The PDK used here is IHP SG13G2 with a modified .lib file: the timing, capacitance and power values were changed, while the .lef, .gds and wire RC files are unchanged. All results below are for the modified .lib, and differ from what the original PDK gives.

--- src/rtl/vending_ctrl.sv ---
// ---------------------------------------------------------------------------
// vending_ctrl
//
// Coin-operated vending controller. It accepts nickels, dimes and quarters,
// tracks credit in 5-cent units, dispenses one item per valid selection and
// returns change one nickel per cycle. All outputs come straight from
// flip-flops.
//
// Parameters
//   PRICE_UNITS  item price in 5-cent units
//   N_ITEMS      number of product channels
//   CREDIT_W     width of the credit register
//   MAX_CREDIT   highest credit the machine will hold
//                (PRICE_UNITS <= MAX_CREDIT < 2**CREDIT_W, CREDIT_W >= 3)
//
// Ports
//   i_clk            clock, everything updates on the rising edge
//   reset_n          asynchronous active-low reset
//   i_nickle         nickel strobe (1 unit)
//   i_dime           dime strobe (2 units)
//   i_quarter        quarter strobe (5 units)
//   i_sel            product select request, any number of bits
//   i_stock          per-channel stock available flags
//   i_cancel         refund request
//   o_vend           one-hot, one-cycle dispense pulse
//   o_change_nickle  one pulse per nickel of change returned
//   o_coin_reject    one-cycle pulse, a strobed coin was not credited
//   o_sel_err        one-cycle pulse, a selection was refused
//   o_credit         current credit in units
//   o_sales_cnt      saturating count of vends (only with VEND_AUDIT_EN)
//   o_busy           high while vending or returning change
//
// Optional feature: define VEND_AUDIT_EN to add the o_sales_cnt port and
// its 16-bit saturating sales counter.
// ---------------------------------------------------------------------------
module vending_ctrl #(
   parameter int PRICE_UNITS = 4,
   parameter int N_ITEMS     = 4,
   parameter int CREDIT_W    = 6,
   parameter int MAX_CREDIT  = 20
) (
   input  logic                i_clk,
   input  logic                reset_n,
   input  logic                i_nickle,
   input  logic                i_dime,
   input  logic                i_quarter,
   input  logic [N_ITEMS-1:0]  i_sel,
   input  logic [N_ITEMS-1:0]  i_stock,
   input  logic                i_cancel,
   output logic [N_ITEMS-1:0]  o_vend,
   output logic                o_change_nickle,
   output logic                o_coin_reject,
   output logic                o_sel_err,
   output logic [CREDIT_W-1:0] o_credit,
`ifdef VEND_AUDIT_EN
   output logic [15:0]         o_sales_cnt,
`endif
   output logic                o_busy
);

   localparam int SUM_W = CREDIT_W + 1;

   localparam logic [CREDIT_W-1:0] PRICE_C = CREDIT_W'(PRICE_UNITS);
   localparam logic [CREDIT_W-1:0] ONE_C   = CREDIT_W'(1);
   localparam logic [SUM_W-1:0]    MAX_EXT = SUM_W'(MAX_CREDIT);

   typedef enum logic [1:0] {
      IDLE,
      CREDIT,
      VEND,
      CHANGE
   } state_t;

   state_t state;
   state_t state_next;

   logic [CREDIT_W-1:0] credit_next;
   logic [N_ITEMS-1:0]  vend_next;
   logic                change_next;
   logic                reject_next;
   logic                sel_err_next;
   logic                busy_next;

   logic                coin_any;
   logic                coin_loser;
   logic [SUM_W-1:0]    coin_val;
   logic [SUM_W-1:0]    coin_sum;
   logic                coin_fits;
   logic                coin_accept;
   logic                coin_reject_normal;

   logic [N_ITEMS-1:0]  sel_onehot;
   logic                sel_any;
   logic                sel_valid;

   // Coin arbitration. Only one coin can be credited per edge, so the
   // nickel wins over the dime and the dime wins over the quarter. Any coin
   // that loses arbitration is bounced back. The winning coin is also
   // bounced if it would take the credit past the ceiling; in that case the
   // credit is left untouched. The sum is one bit wider than the credit
   // register so the ceiling check can never wrap.
   always_comb begin
      coin_any   = i_nickle | i_dime | i_quarter;
      coin_val   = '0;
      coin_loser = 1'b0;
      if (i_nickle) begin
         coin_val   = SUM_W'(1);
         coin_loser = i_dime | i_quarter;
      end else if (i_dime) begin
         coin_val   = SUM_W'(2);
         coin_loser = i_quarter;
      end else if (i_quarter) begin
         coin_val   = SUM_W'(5);
      end
      coin_sum           = {1'b0, o_credit} + coin_val;
      coin_fits          = (coin_sum <= MAX_EXT);
      coin_accept        = coin_any && coin_fits;
      coin_reject_normal = coin_any && (!coin_fits || coin_loser);
   end

   // Selection decode. The lowest-index requested channel is the one that
   // counts, isolated with the two's-complement trick. If that channel is
   // out of stock the request is refused even when a higher channel has
   // stock, because the customer asked for the lowest one first.
   always_comb begin
      sel_onehot = i_sel & (~i_sel + N_ITEMS'(1));
      sel_any    = |i_sel;
      sel_valid  = sel_any && (o_credit >= PRICE_C) &&
                   (|(sel_onehot & i_stock));
   end

   // Next-state and next-output logic. Every output is computed here one
   // cycle ahead and then registered, so what leaves the block is glitch
   // free. Cancel beats selection, which beats coins. In VEND and CHANGE
   // every coin is bounced, and selection and cancel are ignored. CHANGE
   // pays out one nickel per cycle and leaves on the edge where credit
   // hits zero. This gives exactly as many pulses as there was credit on
   // entry.
   always_comb begin
      state_next   = state;
      credit_next  = o_credit;
      vend_next    = '0;
      reject_next  = 1'b0;
      sel_err_next = 1'b0;
      change_next  = 1'b0;
      busy_next    = 1'b0;

      case (state)
         IDLE: begin
            reject_next = coin_reject_normal;
            if (coin_accept) begin
               credit_next = coin_sum[CREDIT_W-1:0];
               state_next  = CREDIT;
            end
         end

         CREDIT: begin
            if (i_cancel) begin
               reject_next = coin_any;
               state_next  = CHANGE;
            end else if (sel_valid) begin
               reject_next = coin_any;
               credit_next = o_credit - PRICE_C;
               vend_next   = sel_onehot;
               state_next  = VEND;
            end else begin
               sel_err_next = sel_any;
               reject_next  = coin_reject_normal;
               if (coin_accept) begin
                  credit_next = coin_sum[CREDIT_W-1:0];
               end
            end
         end

         VEND: begin
            reject_next = coin_any;
            if (o_credit != '0) begin
               state_next = CHANGE;
            end else begin
               state_next = IDLE;
            end
         end

         CHANGE: begin
            reject_next = coin_any;
            if (o_credit > ONE_C) begin
               credit_next = o_credit - ONE_C;
            end else begin
               credit_next = '0;
               state_next  = IDLE;
            end
         end

         default: begin
            credit_next = '0;
            state_next  = IDLE;
         end
      endcase

      change_next = (state_next == CHANGE);
      busy_next   = (state_next == VEND) || (state_next == CHANGE);
   end

   // State and output registers. Reset is asynchronous, so pulling reset_n
   // low clears everything at once, even in the middle of a vend or a
   // change payout. Any change still owed is lost at that point. The first
   // edge after release is an ordinary IDLE cycle.
   always_ff @(posedge i_clk or negedge reset_n) begin
      if (!reset_n) begin
         state           <= IDLE;
         o_credit        <= '0;
         o_vend          <= '0;
         o_change_nickle <= 1'b0;
         o_coin_reject   <= 1'b0;
         o_sel_err       <= 1'b0;
         o_busy          <= 1'b0;
      end else begin
         state           <= state_next;
         o_credit        <= credit_next;
         o_vend          <= vend_next;
         o_change_nickle <= change_next;
         o_coin_reject   <= reject_next;
         o_sel_err       <= sel_err_next;
         o_busy          <= busy_next;
      end
   end

`ifdef VEND_AUDIT_EN
   // Sales audit counter. It counts each entry into VEND and sticks at
   // all-ones instead of wrapping, so an overflowed count is obvious to
   // whoever reads the machine.
   always_ff @(posedge i_clk or negedge reset_n) begin
      if (!reset_n) begin
         o_sales_cnt <= '0;
      end else if ((state_next == VEND) && (state != VEND) &&
                   (o_sales_cnt != 16'hFFFF)) begin
         o_sales_cnt <= o_sales_cnt + 16'd1;
      end
   end
`endif

endmodule
--- config.mk ---
export PLATFORM = ihp-sg13g2
export DESIGN_NAME = vending_ctrl
export DESIGN_NICKNAME = d
export VERILOG_FILES = /design/src/rtl/vending_ctrl.sv
export SDC_FILE = /design/constraint.sdc
export NUM_CORES = 1
export LEC_CHECK = 0
export ABC_AREA = 0
export ABC_CLOCK_PERIOD_IN_PS = 1800
export BUFFER_PORTS_ARGS = -buffer_cell sg13g2_buf_1
export CORE_UTILIZATION = 51
export DETAILED_ROUTE_END_ITERATION = 8
export LIB_FILES = /design/modified/sg13g2_stdcell_typ_1p20V_25C.lib
export PLACE_DENSITY = 0.87
export SLEW_MARGIN = 0
export SYNTH_ARGS = -nofsm -noshare
export SYNTH_HDL_FRONTEND = slang
export SYNTH_SLANG_ARGS = --single-unit
export TNS_END_PERCENT = 100
--- constraint.sdc ---
create_clock -name i_clk -period 1.8 [get_ports i_clk]
set_input_delay 0.27 -clock i_clk [delete_from_list [all_inputs] [get_ports i_clk]]
set_output_delay 0.27 -clock i_clk [all_outputs]
set_load 0.02 [all_outputs]
--- ihp-sg13g2_excerpts/config.mk ---
# Excerpt of ihp-sg13g2/config.mk
# The design's config.mk overrides what is set with ?=.
export DONT_USE_CELLS += \
sg13g2_lgcp_1 \
sg13g2_sighold \
sg13g2_slgcp_1 \
sg13g2_dfrbp_2
export CORE_MARGIN ?= 17.5
export PLACE_DENSITY ?= 0.65
export MIN_ROUTING_LAYER    ?= Metal2
export MAX_ROUTING_LAYER    ?= Metal5
--- ihp-sg13g2_excerpts/tech.lef ---
# Excerpt of ihp-sg13g2/lef/sg13g2_tech.lef
LAYER Metal2
  TYPE ROUTING ;
  DIRECTION VERTICAL ;
  PITCH 0.48 ;
  WIDTH 0.20 ;
END Metal2
LAYER Metal3
  TYPE ROUTING ;
  DIRECTION HORIZONTAL ;
  PITCH 0.42 ;
  WIDTH 0.20 ;
END Metal3
LAYER Metal4
  TYPE ROUTING ;
  DIRECTION VERTICAL ;
  PITCH 0.48 ;
  WIDTH 0.20 ;
END Metal4
LAYER Metal5
  TYPE ROUTING ;
  DIRECTION HORIZONTAL ;
  PITCH 0.42 ;
  WIDTH 0.20 ;
END Metal5
# Excerpt of ihp-sg13g2/lef/sg13g2_stdcell.lef
SITE CoreSite
  CLASS CORE ;
  SIZE 0.48 BY 3.78 ;
END CoreSite
--- ihp-sg13g2_excerpts/setRC.tcl ---
# Excerpt of ihp-sg13g2/setRC.tcl
# kohm/um and pF/um, for estimates until the routed wires are extracted.
set_layer_rc -layer Metal2 -resistance 2.53519E-03 -capacitance 1.69121E-04
set_layer_rc -layer Metal3 -resistance 1.54329E-03 -capacitance 1.82832E-04
set_layer_rc -layer Metal4 -resistance 6.31424E-04 -capacitance 1.66454E-04
set_layer_rc -layer Metal5 -resistance 6.84051E-04 -capacitance 8.57431E-05
set_wire_rc -signal -resistance 2.07259E-03 -capacitance 1.73072E-04
set_wire_rc -clock -resistance 2.48603E-03 -capacitance 1.44812E-04
--- ihp-sg13g2_excerpts/modified/cells.lib ---
/* modified .lib (not the original values) */
/* Excerpt of the modified library that the flow read. It holds, for a selection of cell families,
   the type with the most total area after synthesis of run 1. Some cells of the worst setup path
   after synthesis of run 1 are included. Some of that path's arcs have their delay table, with only
   the index points near the path's slews and loads. Where several tables fit an arc's edges, the
   slowest sets its delay; tables that set no delay on this path are left out. Further tables are
   examples, with their first few index points only. Everything else is left out. */
/* /design/modified/sg13g2_stdcell_typ_1p20V_25C.lib (modified) */
library (sg13g2_stdcell_typ_1p20V_25C) {
  delay_model : table_lookup;
  capacitive_load_unit (1,pf);
  leakage_power_unit : "1pW";
  time_unit : "1ns";
  voltage_unit : "1V";
  nom_voltage : 1.2;
  power_lut_template (POWER_7x7ds1) {
    variable_1 : input_transition_time;
    variable_2 : total_output_net_capacitance;
  }
  lu_table_template (TIMING_DELAY_7x7ds1) {
    variable_1 : input_net_transition;
    variable_2 : total_output_net_capacitance;
  }
  power_lut_template (passive_POWER_7x1ds1) {
    variable_1 : input_transition_time;
  }
  cell (sg13g2_a21oi_1) {
    area : 9.072;
    cell_leakage_power : 185.453;
    pin (Y) {
      direction : "output";
      function : "!((A1*A2)+B1)";
      max_capacitance : 0.3;
      internal_power () {
        related_pin : "B1";
        rise_power (POWER_7x7ds1) {
          index_1 ("0.0186, 0.0966, 0.174");
          index_2 ("0.001, 0.0234, 0.039");
          values ( \
            "0.00288826, 0.00346453, 0.00341137", \
            "0.00281171, 0.00314401, 0.00320587", \
            "0.00301004, 0.00304542, 0.00312206" \
          );
        }
      }
    }
    pin (A1) {
      direction : "input";
      capacitance : 0.0036167;
    }
    pin (A2) {
      direction : "input";
      capacitance : 0.00365939;
    }
    pin (B1) {
      direction : "input";
      capacitance : 0.00345395;
    }
  }
  cell (sg13g2_a22oi_1) {
    area : 10.8486;
    pin (Y) {
      direction : "output";
      function : "!((A1*A2)+(B1*B2))";
      max_capacitance : 0.3;
      timing () {
        related_pin : "B1";
        timing_sense : negative_unate;
        timing_type : combinational;
        when : "(A1 * !A2)";
        cell_rise (TIMING_DELAY_7x7ds1) {
          index_1 ("0.0186, 0.0966, 0.174");
          index_2 ("0.001, 0.0234, 0.039, 0.0648");
          values ( \
            "0.0849482, 0.282035, 0.416434, 0.63834", \
            "0.130514, 0.335588, 0.470403, 0.692612", \
            "0.161595, 0.386855, 0.522758, 0.744878" \
          );
        }
      }
    }
    pin (A1) {
      direction : "input";
      capacitance : 0.00372433;
    }
    pin (A2) {
      direction : "input";
      capacitance : 0.00371483;
    }
    pin (B1) {
      direction : "input";
      capacitance : 0.00364544;
    }
    pin (B2) {
      direction : "input";
      capacitance : 0.00361847;
    }
  }
  cell (sg13g2_and3_1) {
    area : 12.7008;
    cell_leakage_power : 296.257;
    pin (X) {
      direction : "output";
      function : "(A*B*C)";
      max_capacitance : 0.3;
      timing () {
        related_pin : "B";
        timing_sense : positive_unate;
        timing_type : combinational;
        cell_rise (TIMING_DELAY_7x7ds1) {
          index_1 ("0.174, 0.3294, 0.6408, 1.263");
          index_2 ("0.001, 0.0234, 0.039");
          values ( \
            "0.209002, 0.31566, 0.376271", \
            "0.255542, 0.366464, 0.426937", \
            "0.321768, 0.442358, 0.503034", \
            "0.411774, 0.55131, 0.614537" \
          );
        }
      }
    }
    pin (A) {
      direction : "input";
      capacitance : 0.00314429;
    }
    pin (B) {
      direction : "input";
      capacitance : 0.00311787;
    }
    pin (C) {
      direction : "input";
      capacitance : 0.00312788;
    }
  }
  cell (sg13g2_buf_16) {
    area : 45.36;
    pin (X) {
      direction : "output";
      function : "A";
      max_capacitance : 4.8;
      timing () {
        related_pin : "A";
        timing_sense : positive_unate;
        timing_type : combinational;
        cell_fall (TIMING_DELAY_7x7ds1) {
          index_1 ("0.0966, 0.174, 0.3294");
          index_2 ("0.001, 0.3744, 0.624");
          values ( \
            "0.143225, 0.24008, 0.291079", \
            "0.178387, 0.278162, 0.329333", \
            "0.229246, 0.335944, 0.38725" \
          );
        }
      }
    }
    pin (A) {
      direction : "input";
      capacitance : 0.0158564;
    }
  }
  cell (sg13g2_buf_8) {
    area : 23.5872;
    cell_leakage_power : 831.228;
    pin (X) {
      direction : "output";
      function : "A";
      max_capacitance : 2.4;
    }
    pin (A) {
      direction : "input";
      capacitance : 0.00796618;
    }
  }
  cell (sg13g2_dfrbpq_1) {
    area : 48.9888;
    cell_leakage_power : 617.724;
    pin (Q) {
      direction : "output";
      function : "IQ";
      max_capacitance : 0.3;
      timing () {
        related_pin : "CLK";
        timing_sense : non_unate;
        timing_type : rising_edge;
        cell_fall (TIMING_DELAY_7x7ds1) {
          index_1 ("0.0186, 0.0966, 0.174");
          index_2 ("0.0234, 0.039");
          values ( \
            "0.198662, 0.231544", \
            "0.23451, 0.267523", \
            "0.258502, 0.291478" \
          );
        }
      }
    }
    pin (CLK) {
      direction : "input";
      capacitance : 0.00329592;
      internal_power () {
        rise_power (passive_POWER_7x1ds1) {
          index_1 ("0.0186, 0.0966");
          values ( \
            "0.0128143, 0.0123662" \
          );
        }
      }
    }
    pin (D) {
      direction : "input";
      capacitance : 0.00168935;
    }
    pin (RESET_B) {
      direction : "input";
      capacitance : 0.00605313;
    }
    ff (IQ,IQN) {
      clear : "RESET_B'";
      clocked_on : "CLK";
      next_state : "D";
    }
  }
  cell (sg13g2_inv_1) {
    area : 5.4432;
    cell_leakage_power : 131.047;
    pin (Y) {
      direction : "output";
      function : "!(A)";
      max_capacitance : 0.3;
      timing () {
        related_pin : "A";
        timing_sense : negative_unate;
        timing_type : combinational;
        cell_rise (TIMING_DELAY_7x7ds1) {
          index_1 ("0.0186, 0.0966");
          index_2 ("0.001, 0.0234, 0.039");
          values ( \
            "0.0160405, 0.0662196, 0.0999469", \
            "0.0310701, 0.0993556, 0.134427" \
          );
        }
      }
    }
    pin (A) {
      direction : "input";
      capacitance : 0.00295347;
    }
  }
  cell (sg13g2_nand2_1) {
    area : 7.2576;
    cell_leakage_power : 125.118;
    pin (Y) {
      direction : "output";
      function : "!(A*B)";
      max_capacitance : 0.3;
    }
    pin (A) {
      direction : "input";
      capacitance : 0.00343426;
    }
    pin (B) {
      direction : "input";
      capacitance : 0.00354396;
    }
  }
  cell (sg13g2_nand3_1) {
    area : 9.072;
    pin (Y) {
      direction : "output";
      function : "!(A*B*C)";
      max_capacitance : 0.3;
      timing () {
        related_pin : "C";
        timing_sense : negative_unate;
        timing_type : combinational;
        cell_fall (TIMING_DELAY_7x7ds1) {
          index_1 ("0.0186, 0.0966");
          index_2 ("0.001, 0.0234");
          values ( \
            "0.0451494, 0.152085", \
            "0.0654854, 0.176773" \
          );
        }
      }
    }
    pin (A) {
      direction : "input";
      capacitance : 0.00342693;
    }
    pin (B) {
      direction : "input";
      capacitance : 0.00358129;
    }
    pin (C) {
      direction : "input";
      capacitance : 0.00354521;
    }
  }
  cell (sg13g2_nor2_1) {
    area : 7.2576;
    cell_leakage_power : 181.602;
    pin (Y) {
      direction : "output";
      function : "!(A+B)";
      max_capacitance : 0.3;
      internal_power () {
        related_pin : "B";
        rise_power (POWER_7x7ds1) {
          index_1 ("0.0186, 0.0966");
          index_2 ("0.001, 0.0234, 0.039");
          values ( \
            "0.00371436, 0.0044091, 0.00441326", \
            "0.00357565, 0.00398791, 0.00404697" \
          );
        }
      }
    }
    pin (A) {
      direction : "input";
      capacitance : 0.00380085;
    }
    pin (B) {
      direction : "input";
      capacitance : 0.00364882;
    }
  }
  cell (sg13g2_nor3_1) {
    area : 9.072;
    pin (Y) {
      direction : "output";
      function : "!(A+B+C)";
      max_capacitance : 0.3;
      timing () {
        related_pin : "B";
        timing_sense : negative_unate;
        timing_type : combinational;
        cell_fall (TIMING_DELAY_7x7ds1) {
          index_1 ("0.174, 0.3294, 0.6408");
          index_2 ("0.001, 0.0234");
          values ( \
            "0.061392, 0.136486", \
            "0.0795284, 0.182199", \
            "0.103234, 0.248781" \
          );
        }
      }
    }
    pin (A) {
      direction : "input";
      capacitance : 0.00376372;
    }
    pin (B) {
      direction : "input";
      capacitance : 0.00377783;
    }
    pin (C) {
      direction : "input";
      capacitance : 0.00362345;
    }
  }
  cell (sg13g2_o21ai_1) {
    area : 9.072;
    cell_leakage_power : 267.21;
    pin (Y) {
      direction : "output";
      function : "!((A1+A2)*B1)";
      max_capacitance : 0.3;
      timing () {
        related_pin : "A1";
        timing_sense : negative_unate;
        timing_type : combinational;
        cell_rise (TIMING_DELAY_7x7ds1) {
          index_1 ("0.0186, 0.0966, 0.174");
          index_2 ("0.001, 0.0234, 0.039");
          values ( \
            "0.078873, 0.26388, 0.390561", \
            "0.112511, 0.302118, 0.429133", \
            "0.134383, 0.334843, 0.462323" \
          );
        }
      }
    }
    pin (A1) {
      direction : "input";
      capacitance : 0.00374242;
    }
    pin (A2) {
      direction : "input";
      capacitance : 0.00370807;
    }
    pin (B1) {
      direction : "input";
      capacitance : 0.00356269;
    }
  }
  cell (sg13g2_or2_1) {
    area : 9.072;
    cell_leakage_power : 152.81;
    pin (X) {
      direction : "output";
      function : "(A+B)";
      max_capacitance : 0.3;
      timing () {
        related_pin : "A";
        timing_sense : positive_unate;
        timing_type : combinational;
        cell_rise (TIMING_DELAY_7x7ds1) {
          index_1 ("0.0186, 0.0966");
          index_2 ("0.001, 0.0234");
          values ( \
            "0.0839864, 0.182288", \
            "0.13936, 0.238442" \
          );
        }
      }
    }
    pin (A) {
      direction : "input";
      capacitance : 0.002765;
    }
    pin (B) {
      direction : "input";
      capacitance : 0.00257277;
    }
  }
  cell (sg13g2_xnor2_1) {
    area : 14.5152;
    cell_leakage_power : 350.581;
    pin (Y) {
      direction : "output";
      function : "!(A^B)";
      max_capacitance : 0.3;
      timing () {
        related_pin : "A";
        timing_sense : non_unate;
        timing_type : combinational;
        cell_rise (TIMING_DELAY_7x7ds1) {
          index_1 ("0.0186, 0.0966, 0.174");
          index_2 ("0.001, 0.0234");
          values ( \
            "0.0462367, 0.158453", \
            "0.0696471, 0.185796", \
            "0.0841901, 0.209412" \
          );
        }
      }
    }
    pin (A) {
      direction : "input";
      capacitance : 0.00663371;
    }
    pin (B) {
      direction : "input";
      capacitance : 0.00600421;
    }
  }
}
(results with the modified .lib)
Cells and area after synthesis of run 1, for the excerpt's cell types
- cells by type (cell type ; number ; area (um2)):
    dfrbpq_1 ; 15 ; 734.8
    nor2_1 ; 17 ; 123.4
    a21oi_1 ; 13 ; 117.9
    nand2_1 ; 15 ; 108.9
    o21ai_1 ; 12 ; 108.9
    nand3_1 ; 11 ; 99.8
    nor3_1 ; 9 ; 81.6
    inv_1 ; 12 ; 65.3
    a22oi_1 ; 5 ; 54.2
    and3_1 ; 4 ; 50.8
    buf_8 ; 2 ; 47.2
    buf_16 ; 1 ; 45.4
    or2_1 ; 3 ; 27.2
    xnor2_1 ; 1 ; 14.5
    other types (11) ; 40 ; 453.6
    all cells ; 160 ; 2133.5

Worst setup path after synthesis of run 1, arc by arc
OpenSTA, ideal clock, no wires.
- path type: reg2reg
- launch clock arrival: 0.0000 ns
- arc by arc (cell type ; pins ; edges ; input slew (ns) ; fanout ; output load (pF) ; arc delay (ns) ; arrival at the output (ns)):
    dfrbpq_1 ; CLK -> Q ; rise -> fall ; 0.0000 ; 2 ; 0.0356 ; 0.2158 ; 0.2158
    buf_16 ; A -> X ; fall -> fall ; 0.1092 ; 10 ; 0.0388 ; 0.1588 ; 0.3746
    nor4_2 ; A -> Y ; fall -> rise ; 0.0377 ; 6 ; 0.0222 ; 0.2103 ; 0.5849
    nor3_1 ; B -> Y ; rise -> fall ; 0.2158 ; 3 ; 0.0105 ; 0.1013 ; 0.6862
    a22oi_1 ; B1 -> Y ; fall -> rise ; 0.0696 ; 7 ; 0.0250 ; 0.3307 ; 1.0169
    and3_1 ; B -> X ; rise -> rise ; 0.3650 ; 2 ; 0.0055 ; 0.2858 ; 1.3027
    or2_1 ; A -> X ; rise -> rise ; 0.0679 ; 1 ; 0.0037 ; 0.1309 ; 1.4336
    nand3_1 ; C -> Y ; rise -> fall ; 0.0446 ; 1 ; 0.0017 ; 0.0553 ; 1.4889
- data arrival time: 1.4889 ns
- data required time: 1.6814 ns
- slack: 0.1924 ns

(results with the modified .lib)
==> flow_summary_export.csv, run 1 <==
group,metric,value,unit
layout,layout.cells.most_common,"sg13g2_buf_1",
timing,fin_skew,0.002432,ns
setup_path,category_of_cells_accounting_for_the_largest_share_of_critical_path_delay,"compound AO/OA/AOI/OAI gates",
timing,layout_min_cycle_time,1.657,ns
die,die_width,99.68,um
logic_synthesis,seq_area_frac_synth,34.44,%
timing,rsz0062_at_grt,"false",
setup_path,critical_path.startpoint_type,"flip-flop",
power_and_ir_drop,power_frac_seq,38.4,%
layout,layout.cells.most_common_list,"sg13g2_buf_1 (41), sg13g2_nor2_1 (17), sg13g2_nand2_1 (15), sg13g2_dfrbpq_1 (15)",
run_status,result_of_the_run,"completed",
global_routing,antenna_violations_before_repair,0,
power_and_ir_drop,sw_frac_of_total,37.82,%
setup_path,cp-end-kind,"flip-flop",
setup_path,criticalPathCategory,"flip-flop to flip-flop",
timing,fanout_violations,0,
setup_path,critical-path-slowest-cell,"sg13g2_dfrbpq_1",
global_routing,grt_remaining_overflow,0,
detailed_routing,routedWlPerCell,23.96,um
power_and_ir_drop,share_of_total_power_in_the_clock_network,8.8,%
placed_design,dpl.cell_count,195,
logic_synthesis,synth_cell_types,25,
setup_path,cp_data_arrival_time,1.78,ns
power_and_ir_drop,p_leak,156.4,nW
die,io_pins,28,
power_and_ir_drop,power_density_over_cell_area,850.1,mW/mm^2
global_routing,vias_in_the_first_global_route,1268,
die,num_tap_cells,0,
clock_network,cts_root_buffer,"sg13g2_buf_2",
die,dieArea,0.009936,mm^2
clock_network,cts_max_path_buffers,2,
timing,final-max-slew-violation-count,0,
timing,tns,0,ns
clock_network,worstSkewPairLatency,0.27,ns
logic_synthesis,nets_in_the_synthesized_netlist,174,
detailed_routing,detailedRoute.firstPassIterationCount,4,
layout,num-nets-final,217,
setup_path,timing.critical_path.buf_inv,1,
detailed_routing,detail_route.wirelength,4.840,mm
timing,hold_viol,0,
global_routing,maximum_number_of_pins_on_one_net_before_global_route_repair,9,
layout,areaGrowthSynthToFinish,12.50,%
timing,timing_worst_slew_pin_value,0.3591,ns
power_and_ir_drop,combinationalPowerShare,52.8,%
setup_path,cp_cell_sequence,"a21oi_2 -> nor3_1 -> a21oi_1 -> a22oi_1 -> buf_1 -> nor4_1 -> nor4_1",
global_routing,globalRouteTotalUtil,7.195,%
detailed_routing,antenna_left,0,
power_and_ir_drop,finalPower,2.041,mW
setup_path,crit_top_cell,"sg13g2_nor4_1",
timing,relSlewSlack,85.68,%
placed_design,gp_routability_congestion,0.4824,
setup_path,worst_path_required_time,1.92,ns
logic_synthesis,ys_dominant_reg_cell,"sg13g2_dfrbpq_1",
clock_network,worst_setup_hold_path_clk_slew,0.07,ns
placed_design,placement.io_buffers,27,
clock_network,htree_levels,2,
detailed_routing,drt_first_iter_violations,122,
layout,final_design_area_no_fill,0.002400,mm^2
setup_path,path_max_fanout,8,
clock_network,tritoncts,"done",
global_routing,grt_first_pass_wirelength,7.819,mm
timing,report.final.setup_viol,0,
clock_network,quantity_of_hold_fixing_buffers_added_after_cts,0,
logic_synthesis,synth.largest_area_cell,"sg13g2_dfrbpq_1",
layout,final_cell_count_without_fillers,202,
detailed_routing,drt_drc_violations_left,0,
logic_synthesis,yosys_register_bits,15,
worst_hold_path,worst_hold_path_type,"input pin to flip-flop",
layout,post_route_cells_drive_above_1_share,4.455,%
detailed_routing,num_vias,1361,
power_and_ir_drop,vdd_drop_max,10.71,mV
logic_synthesis,netlist.area_leader.share,34.44,%
die,fp.dieH,99.68,um
detailed_routing,routed_via_density,6.738,
die,floorplan.initialDensity,54.85,%
timing,clock.fmax,0.6035,GHz
logic_synthesis,synth_area_leaders,"sg13g2_dfrbpq_1 (34%), sg13g2_nor2_1 (5.8%), sg13g2_a21oi_1 (5.5%)",
timing,min_period_over_period,92.05,%
layout,antennaDiodeCount,0,
power_and_ir_drop,internal_power,1.269,mW
power_and_ir_drop,switching_power,0.7718,mW
logic_synthesis,synthesis.area_per_instance,13.34,um^2
run,cap_violations,0,
setup_path,max_stage_delay,0.30,ns
die,fp.coreArea,0.003890,mm^2
logic_synthesis,synth_warnings,1,
placed_design,placedInstanceArea,0.002328,mm^2
placed_design,place.detailed.hpwl,3.991,mm
die,num_rows,16,
clock_network,cts_inserted_buffers,5,
logic_synthesis,synth_area,0.002134,mm^2
logic_synthesis,gate_count_after_technology_mapping,160,
clock_network,clkSinkCount,15,
[power by group through the flow]
stage                     combinational (mW)  sequential [mW]  clock, mW
after CTS                               1.05            0.779      0.182
after global placement                  1.02            0.783          0
after detailed placement                1.05            0.790          0
after global routing                    1.18            0.795      0.199
final                                   1.08            0.783      0.180
after floorplan                        0.857            0.807          0
[flip-flops by register name, indices dropped and copies added, names as in the netlist]
signal,cells
o_credit,6
o_vend,4
state,2
o_change_nickle,1
o_coin_reject,1
o_sel_err,1
[routing by layer]
| layer | up-vias | wire, um | track usage [%] | share of wire (%) |
|---|---|---|---|---|
| Metal2 | 628 | 2606 | 20.78 | 54 |
| Metal3 | 60 | 1907 | 9.160 | 39 |
| Metal1 | 673 | - | - | - |
| Metal4 | 0 | 326 | 0.4006 | 6.7 |
| Metal5 | - | 0 | 0 | 0 |
[worst register-to-register path, stage by stage, from the launching register on]
cell and delay, ns:
sg13g2_dfrbpq_1 0.30, sg13g2_a21oi_2 0.19, sg13g2_nor3_1 0.17, sg13g2_a21oi_1 0.17, sg13g2_a22oi_1 0.21, sg13g2_buf_1 0.22, sg13g2_nor4_1 0.06, sg13g2_nor4_1 0.19
[worst paths after layout]
path	from	depth (start not counted)	to	slack (ns)
max	o_credit[1]$_DFFE_PN0P_	7	o_coin_reject$_DFF_PN0_	0.14
min reg2reg	o_credit[5]$_DFFE_PN0P_	2	o_credit[5]$_DFFE_PN0P_	0.42
min in group asynchronous	reset_n	1	o_credit[2]$_DFFE_PN0P_	0.49
max in group asynchronous	reset_n	2	o_vend[2]$_DFF_PN0_	1.11
max reg2reg	o_credit[1]$_DFFE_PN0P_	7	o_coin_reject$_DFF_PN0_	0.14
min	i_cancel	2	o_vend[1]$_DFF_PN0_	0.24
[cell usage after synthesis (2+ instances only)]
cell type / count
sg13g2_buf_2: 3
sg13g2_nand3_1: 11
sg13g2_or2_1: 3
sg13g2_nor2_1: 17
sg13g2_a221oi_1: 4
sg13g2_nor4_1: 8
sg13g2_nand2_1: 15
sg13g2_and2_1: 2
sg13g2_a21o_1: 6
sg13g2_dfrbpq_1: 15
sg13g2_a21oi_1: 13
sg13g2_inv_1: 12
sg13g2_and3_1: 4
sg13g2_nor3_1: 9
sg13g2_nand4_1: 6
sg13g2_nand2b_1: 4
sg13g2_nor2b_1: 4
sg13g2_o21ai_1: 12
sg13g2_a22oi_1: 5
sg13g2_buf_8: 2
[timing repair]
action,CTS,global route
gates resized for setup,0,1
setup buffers,0,1
endpoints found under the setup margin,0,2
[cell type report]
cell class / count / area (um^2)
Multi-Input combinational cell: 127 / 1219
Timing Repair Buffer: 42 / 321.1
Inverter: 12 / 65.32
Fill cell: 227 / 1490
Clock buffer: 6 / 59.88
Sequential cell: 15 / 734.8
[stage by stage]
step	setup WS (ns)	hold WS [ns]	utilization [%]
after detailed placement	0.04838	0.3960	59.84
after global routing	0.0008793	0.2141	61.71
after global placement	0.1339	0.3811	59.84
final	0.1431	0.2429	61.71
after floorplan	0.1924	0.3245	-
after CTS	0.1333	0.2291	61.38
[cell families (layout without fill, tap and decap cells)]
kind of cell,after synthesis,after routing,synth area share (%)
AOI/OAI and AO/OA,40,40,19.47
xor gates and xnor gates,1,1,0.6803
buffers and inverters,18,60,8.674
DFF,15,15,34.44
and+or+nand+nor,86,86,36.74
Note: power is estimated with default switching activity, not from simulation.
==> run 2, diff against run 1 <==
--- a/config.mk
+++ b/config.mk
@@ -9,6 +9,7 @@
 export ABC_CLOCK_PERIOD_IN_PS = 1800
 export BUFFER_PORTS_ARGS = -buffer_cell sg13g2_buf_1
 export CORE_UTILIZATION = 51
+export CTS_BUF_LIST = sg13g2_buf_4
 export DETAILED_ROUTE_END_ITERATION = 8
 export LIB_FILES = /design/modified/sg13g2_stdcell_typ_1p20V_25C.lib
 export PLACE_DENSITY = 0.87
(results with the modified .lib)
==> run 2 against run 1 <==
  * Global-route usage unchanged
  * Critical path type unchanged
  * Maximum frequency decreased by 1.2%
  * Wire length increased by 0.68%
  * Largest cell class unchanged
==> flow_summary_export.csv, run 2 (synthesis results as in run 1) <==
group,metric,value,unit
timing,fanout_violations,0,
clock_network,worstSkewPairLatency,0.27,ns
power_and_ir_drop,p_leak,155.5,nW
setup_path,timing.critical_path.buf_inv,1,
timing,report.final.setup_viol,0,
run,cap_violations,0,
power_and_ir_drop,share_of_total_power_in_the_clock_network,11.7,%
timing,min_period_over_period,93.14,%
timing,final-max-slew-violation-count,0,
clock_network,cts_max_path_buffers,2,
global_routing,maximum_number_of_pins_on_one_net_before_global_route_repair,9,
setup_path,criticalPathCategory,"flip-flop to flip-flop",
placed_design,placement.io_buffers,27,
die,num_tap_cells,0,
global_routing,antenna_violations_before_repair,0,
detailed_routing,highest_layer,"Metal4",
setup_path,critical-path-slowest-cell,"sg13g2_nor4_2",
placed_design,gp_routability_congestion,0.4824,
layout,final_cell_count_without_fillers,202,
clock_network,cts_root_buffer,"sg13g2_buf_4",
global_routing,grt_remaining_overflow,0,
power_and_ir_drop,switching_power,0.7773,mW
clock_network,cts_inserted_buffers,5,
die,dieArea,0.009936,mm^2
detailed_routing,wirelength_metal2,2.608,mm
layout,layout.cells.most_common_list,"sg13g2_buf_1 (41), sg13g2_nor2_1 (17), sg13g2_nand2_1 (15), sg13g2_dfrbpq_1 (15)",
detailed_routing,routedWlPerCell,24.12,um
worst_hold_path,worst_hold_path_type,"input pin to flip-flop",
placed_design,dpl.cell_count,195,
layout,antennaDiodeCount,0,
timing,hold_viol,0,
clock_network,worst_setup_hold_path_clk_slew,0.05,ns
timing,tns,0,ns
setup_path,cp_cell_sequence,"nor4_2 -> nor3_1 -> a22oi_1 -> buf_1 -> a21oi_1 -> nand3_1 -> nand4_1",
setup_path,category_of_cells_accounting_for_the_largest_share_of_critical_path_delay,"simple AND/OR/NAND/NOR gates",
layout,layout.cells.most_common,"sg13g2_buf_1",
layout,regMostFlops,"o_credit",
clock_network,htree_levels,2,
clock_network,quantity_of_hold_fixing_buffers_added_after_cts,0,
timing,clock.fmax,0.5965,GHz
detailed_routing,detail_route.wirelength,4.873,mm
die,fp.coreArea,0.003890,mm^2
power_and_ir_drop,combinationalPowerShare,51.0,%
detailed_routing,routed-wl-metal4,359,um
global_routing,grt_first_pass_wirelength,7.848,mm
setup_path,path_max_fanout,7,
layout,areaGrowthSynthToFinish,13.78,%
detailed_routing,antenna_left,0,
power_and_ir_drop,sw_frac_of_total,36.77,%
layout,finalCoreUtilization,62.41,%
timing,relSlewSlack,85.65,%
timing,rsz0062_at_grt,"false",
clock_network,tritoncts,"done",
die,num_rows,16,
global_routing,globalRouteTotalUtil,7.195,%
global_routing,vias_in_the_first_global_route,1285,
timing,timing_worst_slew_pin_value,0.3598,ns
die,die_width,99.68,um
setup_path,cp-end-kind,"flip-flop",
detailed_routing,detailedRoute.firstPassIterationCount,4,
layout,post_route_cells_drive_above_1_share,4.455,%
detailed_routing,drt_first_iter_violations,128,
clock_network,clkSinkCount,15,
die,fp.dieH,99.68,um
placed_design,place.detailed.hpwl,3.991,mm
setup_path,worst_path_required_time,1.96,ns
layout,top_regs,"o_credit x6, o_vend x4, state x2",
setup_path,critical_path.startpoint_type,"flip-flop",
timing,layout_min_cycle_time,1.676,ns
power_and_ir_drop,power_density_over_cell_area,870.7,mW/mm^2
layout,num-nets-final,217,
power_and_ir_drop,vdd_drop_max,10.68,mV
timing,fin_skew,0.001710,ns
detailed_routing,num_vias,1369,
power_and_ir_drop,internal_power,1.336,mW
detailed_routing,drt_drc_violations_left,0,
die,io_pins,28,
layout,largest_register_ffs,6,
setup_path,max_stage_delay,0.30,ns
power_and_ir_drop,power_frac_seq,37.2,%
detailed_routing,routed_via_density,6.777,
detailed_routing,wl_metal3,1.905,mm
setup_path,cp_data_arrival_time,1.83,ns
run_status,result_of_the_run,"completed",
die,floorplan.initialDensity,54.85,%
[run 2: cell type report]
| class | instances | area (um^2) |
|---|---|---|
| multi-input combinational | 127 | 1219 |
| inverter | 12 | 65.32 |
| fill | 221 | 1462 |
| sequential | 15 | 734.8 |
| timing repair buffer | 42 | 321.1 |
| clock buffer | 6 | 87.09 |
[run 2: timing repair]
action / in CTS / in global routing
gates resized for setup: 0 / 1
setup buffers: 0 / 1
endpoints found under the setup margin: 0 / 2
[run 2: path summary, 6_finish.rpt]
path / startpoint / end / slack, ns / cells after the start
max in group asynchronous: reset_n / state[0]$_DFF_PN0_ / 1.10 / 2
hold reg to reg: state[0]$_DFF_PN0_ / o_sel_err$_DFF_PN0_ / 0.42 / 2
setup reg to reg: o_credit[2]$_DFFE_PN0P_ / o_credit[3]$_DFFE_PN0P_ / 0.12 / 7
hold / removal: i_cancel / o_vend[1]$_DFF_PN0_ / 0.24 / 2
setup / recovery: o_credit[2]$_DFFE_PN0P_ / o_credit[3]$_DFFE_PN0P_ / 0.12 / 7
min in group asynchronous: reset_n / state[1]$_DFF_PN0_ / 0.49 / 1
[run 2: power groups by stage]
stage,Combinational [mW],Clock (mW),Sequential (mW)
floorplan,0.857,0,0.807
global placement,1.02,0,0.783
detailed placement,1.05,0,0.790
CTS,1.05,0.250,0.782
global route,1.18,0.266,0.800
finish,1.08,0.248,0.787
[run 2: routing by layer]
metal | vias to the layer above | GRT usage [%]
Metal5 | - | 0
Metal1 | 677 | -
Metal4 | 0 | 0.6009
Metal3 | 65 | 9.160
Metal2 | 627 | 20.58
[run 2: through the flow]
stage	cell area, um^2	setup WS (ns)	power, mW	hold slack, ns
2_1_floorplan	2134	0.1924	1.664	0.3245
3_3_place_gp	2328	0.1339	1.804	0.3811
3_5_place_dp	2328	0.04838	1.839	0.3960
4_1_cts	2415	0.1389	2.086	0.2381
5_1_grt	2428	0.008695	2.245	0.2439
6_report	2428	0.1235	2.114	0.2449
[run 2: worst register-to-register path: cells and delay by family (launching register included)]
kind / cells / stage delay [ns]
AO/OA/AOI/OAI: 2 / 0.46
buffers and inverters: 1 / 0.27
flip-flops: 1 / 0.25
AND/OR/NAND/NOR: 4 / 0.59
==> run 3, diff against run 2 <==
--- a/config.mk
+++ b/config.mk
@@ -6,8 +6,9 @@
 export NUM_CORES = 1
 export LEC_CHECK = 0
 export ABC_AREA = 0
-export ABC_CLOCK_PERIOD_IN_PS = 1800
+export ABC_CLOCK_PERIOD_IN_PS = 2100
 export BUFFER_PORTS_ARGS = -buffer_cell sg13g2_buf_1
+export CORE_MARGIN = 18
 export CORE_UTILIZATION = 51
 export CTS_BUF_LIST = sg13g2_buf_4
 export DETAILED_ROUTE_END_ITERATION = 8
==> constraint.sdc (replaced) <==
create_clock -name i_clk -period 2.1 [get_ports i_clk]
set_input_delay 0.315 -clock i_clk [delete_from_list [all_inputs] [get_ports i_clk]]
set_output_delay 0.315 -clock i_clk [all_outputs]
set_load 0.02 [all_outputs]
(results with the modified .lib)
==> run 3 against run 2 <==
  * Utilization is 1.5 points lower
  * Cell count decreased by 2.5%
  * Non-clock buffer count fell by 5
  * Critical path type unchanged
  * Count of clock-buffer cells in the layout is the same
  * Largest cell class unchanged
  * Register-to-register slack improved by 0.16 ns
  * Wire length decreased by 5.6%
  * Clock power shrank 15%
  * Largest power group unchanged
  * Combinational power shrank 18%
  * Maximum frequency decreased by 7.8%
==> flow_summary_export.csv, run 3 (synthesis results as in run 1) <==
group,metric,value,unit
setup_path,critical_path.startpoint_type,"flip-flop",
clock_network,cts_root_buffer,"sg13g2_buf_4",
clock_network,cts_post_setup_buffers_inserted,0,
setup_path,cp-end-kind,"flip-flop",
timing,final-max-slew-violation-count,0,
worst_hold_path,timing.hold.worst_path_depth,2,
global_routing,maximum_number_of_pins_on_one_net_before_global_route_repair,9,
global_routing,grt_first_pass_wirelength,7.704,mm
detailed_routing,routed_via_density,6.777,
placed_design,place.detailed.hpwl,3.903,mm
layout,layout.cells.most_common,"sg13g2_buf_1",
detailed_routing,wl_metal3,1.770,mm
setup_path,criticalPathCategory,"flip-flop to flip-flop",
clock_network,tritoncts,"done",
setup_path,max_stage_delay,0.42,ns
setup_path,setup.reg_to_reg.worst_slack,0.28,ns
die,io_pins,28,
setup_path,path_max_fanout,8,
worst_hold_path,worst_hold_path_type,"input pin to flip-flop",
die,fp.dieH,100.7,um
detailed_routing,detail_route.wirelength,4.599,mm
detailed_routing,routedWlPerCell,23.35,um
clock_network,htree_levels,2,
die,fp.coreArea,0.003890,mm^2
detailed_routing,wirelength_metal2,2.392,mm
setup_path,critical-path-slowest-cell,"sg13g2_a22oi_1",
detailed_routing,detailedRoute.firstPassIterationCount,4,
setup_path,crit_top_cell,"sg13g2_a21oi_1",
timing,min_period_over_period,86.62,%
detailed_routing,antenna_left,0,
timing,rsz0062_at_grt,"false",
timing,fanout_violations,0,
layout,top_regs,"o_credit x6, o_vend x4, state x2",
clock_network,worst_setup_hold_path_clk_slew,0.05,ns
layout,layout.filler_cells,208,
power_and_ir_drop,power_density_over_cell_area,747.0,mW/mm^2
clock_network,worstSkewPairLatency,0.27,ns
clock_network,quantity_of_hold_fixing_buffers_added_after_cts,0,
timing,tns,0,ns
global_routing,antenna_violations_before_repair,0,
setup_path,startpoint_of_the_most_critical_register_to_register_path,"o_credit[1]$_DFFE_PN0P_",
clock_network,cts_inserted_buffers,5,
setup_path,category_of_cells_accounting_for_the_largest_share_of_critical_path_delay,"compound AO/OA/AOI/OAI gates",
global_routing,vias_in_the_first_global_route,1217,
power_and_ir_drop,finalPower,1.770,mW
setup_path,critical_register_to_register_path_endpoint,"o_credit[1]$_DFFE_PN0P_",
clock_network,cts_resized,0,
clock_network,clkSinkCount,15,
layout,num-nets-final,212,
timing,clock.fmax,0.5498,GHz
detailed_routing,num_vias,1335,
power_and_ir_drop,vdd_drop_max,4.641,mV
layout,post_route_cells_drive_above_1_share,3.553,%
timing,fin_skew,0.003265,ns
die,floorplan.initialDensity,54.85,%
setup_path,cp_cell_sequence,"a21oi_1 -> nor3_1 -> a21oi_1 -> a22oi_1 -> or4_1 -> nand3_1",
timing,layout_min_cycle_time,1.819,ns
global_routing,globalRouteTotalUtil,7.004,%
setup_path,worst_path_required_time,2.25,ns
placed_design,gp_routability_congestion,0.4728,
detailed_routing,routed-wl-metal4,436,um
die,die_width,100.7,um
timing,relSlewSlack,82.03,%
detailed_routing,drt_drc_violations_left,0,
placed_design,placement.io_buffers,27,
layout,regMostFlops,"o_credit",
die,num_tap_cells,0,
run,cap_violations,0,
die,dieArea,0.01014,mm^2
timing,report.final.setup_viol,0,
detailed_routing,drt_first_iter_violations,179,
global_routing,grt_remaining_overflow,0,
timing,hold_viol,0,
layout,antennaDiodeCount,0,
run_status,result_of_the_run,"completed",
layout,layout.cells.most_common_list,"sg13g2_buf_1 (37), sg13g2_nor2_1 (17), sg13g2_nand2_1 (15), sg13g2_dfrbpq_1 (15), sg13g2_a21oi_1 (13)",
layout,largest_register_ffs,6,
setup_path,reg2regPathDepth,6,
setup_path,cp_data_arrival_time,1.97,ns
clock_network,cts_max_path_buffers,2,
layout,areaGrowthSynthToFinish,11.05,%
power_and_ir_drop,p_leak,161.2,nW
timing,timing_worst_slew_pin_value,0.4505,ns
setup_path,timing.critical_path.buf_inv,0,
worst_hold_path,min-delay-start,"i_cancel",
worst_hold_path,hold_path_end,"o_vend[1]$_DFF_PN0_",
die,num_rows,16,
## run 3: metal layers
| metal | global-route usage, % | vias to the layer above | part of all wire, % |
|---|---|---|---|
| Metal5 | 0 | - | 0 |
| Metal2 | 20.63 | 581 | 52 |
| Metal4 | 0 | 0 | 9.5 |
| Metal3 | 8.890 | 88 | 38 |
| Metal1 | - | 666 | - |
## run 3: final cells by class
type	instances	area, um^2	share of cell area, %
multi-input cells	127	1214	51.22
flip-flops and latches	15	734.8	31.01
repair buffers	37	268.5	11.33
clock buffers	6	87.09	3.675
inverters	12	65.32	2.757
## run 3: worst max path at each step
stage               slack [ns]                       to  cells after the start                    start
finish                    0.28  o_credit[1]$_DFFE_PN0P_                      6  o_credit[1]$_DFFE_PN0P_
global route              0.12  o_credit[1]$_DFFE_PN0P_                      6  o_credit[1]$_DFFE_PN0P_
CTS                       0.32  o_credit[1]$_DFFE_PN0P_                      6  o_credit[1]$_DFFE_PN0P_
detailed placement        0.22  o_credit[1]$_DFFE_PN0P_                      7                 i_sel[0]
global placement          0.32  o_credit[1]$_DFFE_PN0P_                      7                 i_sel[0]
floorplan                 0.49  o_credit[1]$_DFFE_PN0P_                      7  o_credit[2]$_DFFE_PN0P_
## run 3: stage by stage
step	hold slack [ns]	util (%)	cell area, um^2	worst slack (ns)	cells
after floorplan	0.3396	-	2134	0.4924	160
after global placement	0.3512	58.68	2283	0.3243	191
after detailed placement	0.3616	58.68	2283	0.2215	191
after CTS	0.2836	60.91	2370	0.3217	197
after global routing	0.2927	60.91	2370	0.1170	197
final	0.2998	60.91	2370	0.2810	197
## run 3: power by group
group	switching, mW	total, mW	internal (mW)
Clock	0.0671	0.210	0.143
Combinational	0.494	0.885	0.391
Sequential	0.0843	0.675	0.591
## run 3: worst reg2reg max path: stages (launching register included)
cell,delay (ns)
sg13g2_dfrbpq_1,0.27
sg13g2_a21oi_1,0.24
sg13g2_nor3_1,0.21
sg13g2_a21oi_1,0.17
sg13g2_a22oi_1,0.42
sg13g2_or4_1,0.33
sg13g2_nand3_1,0.06
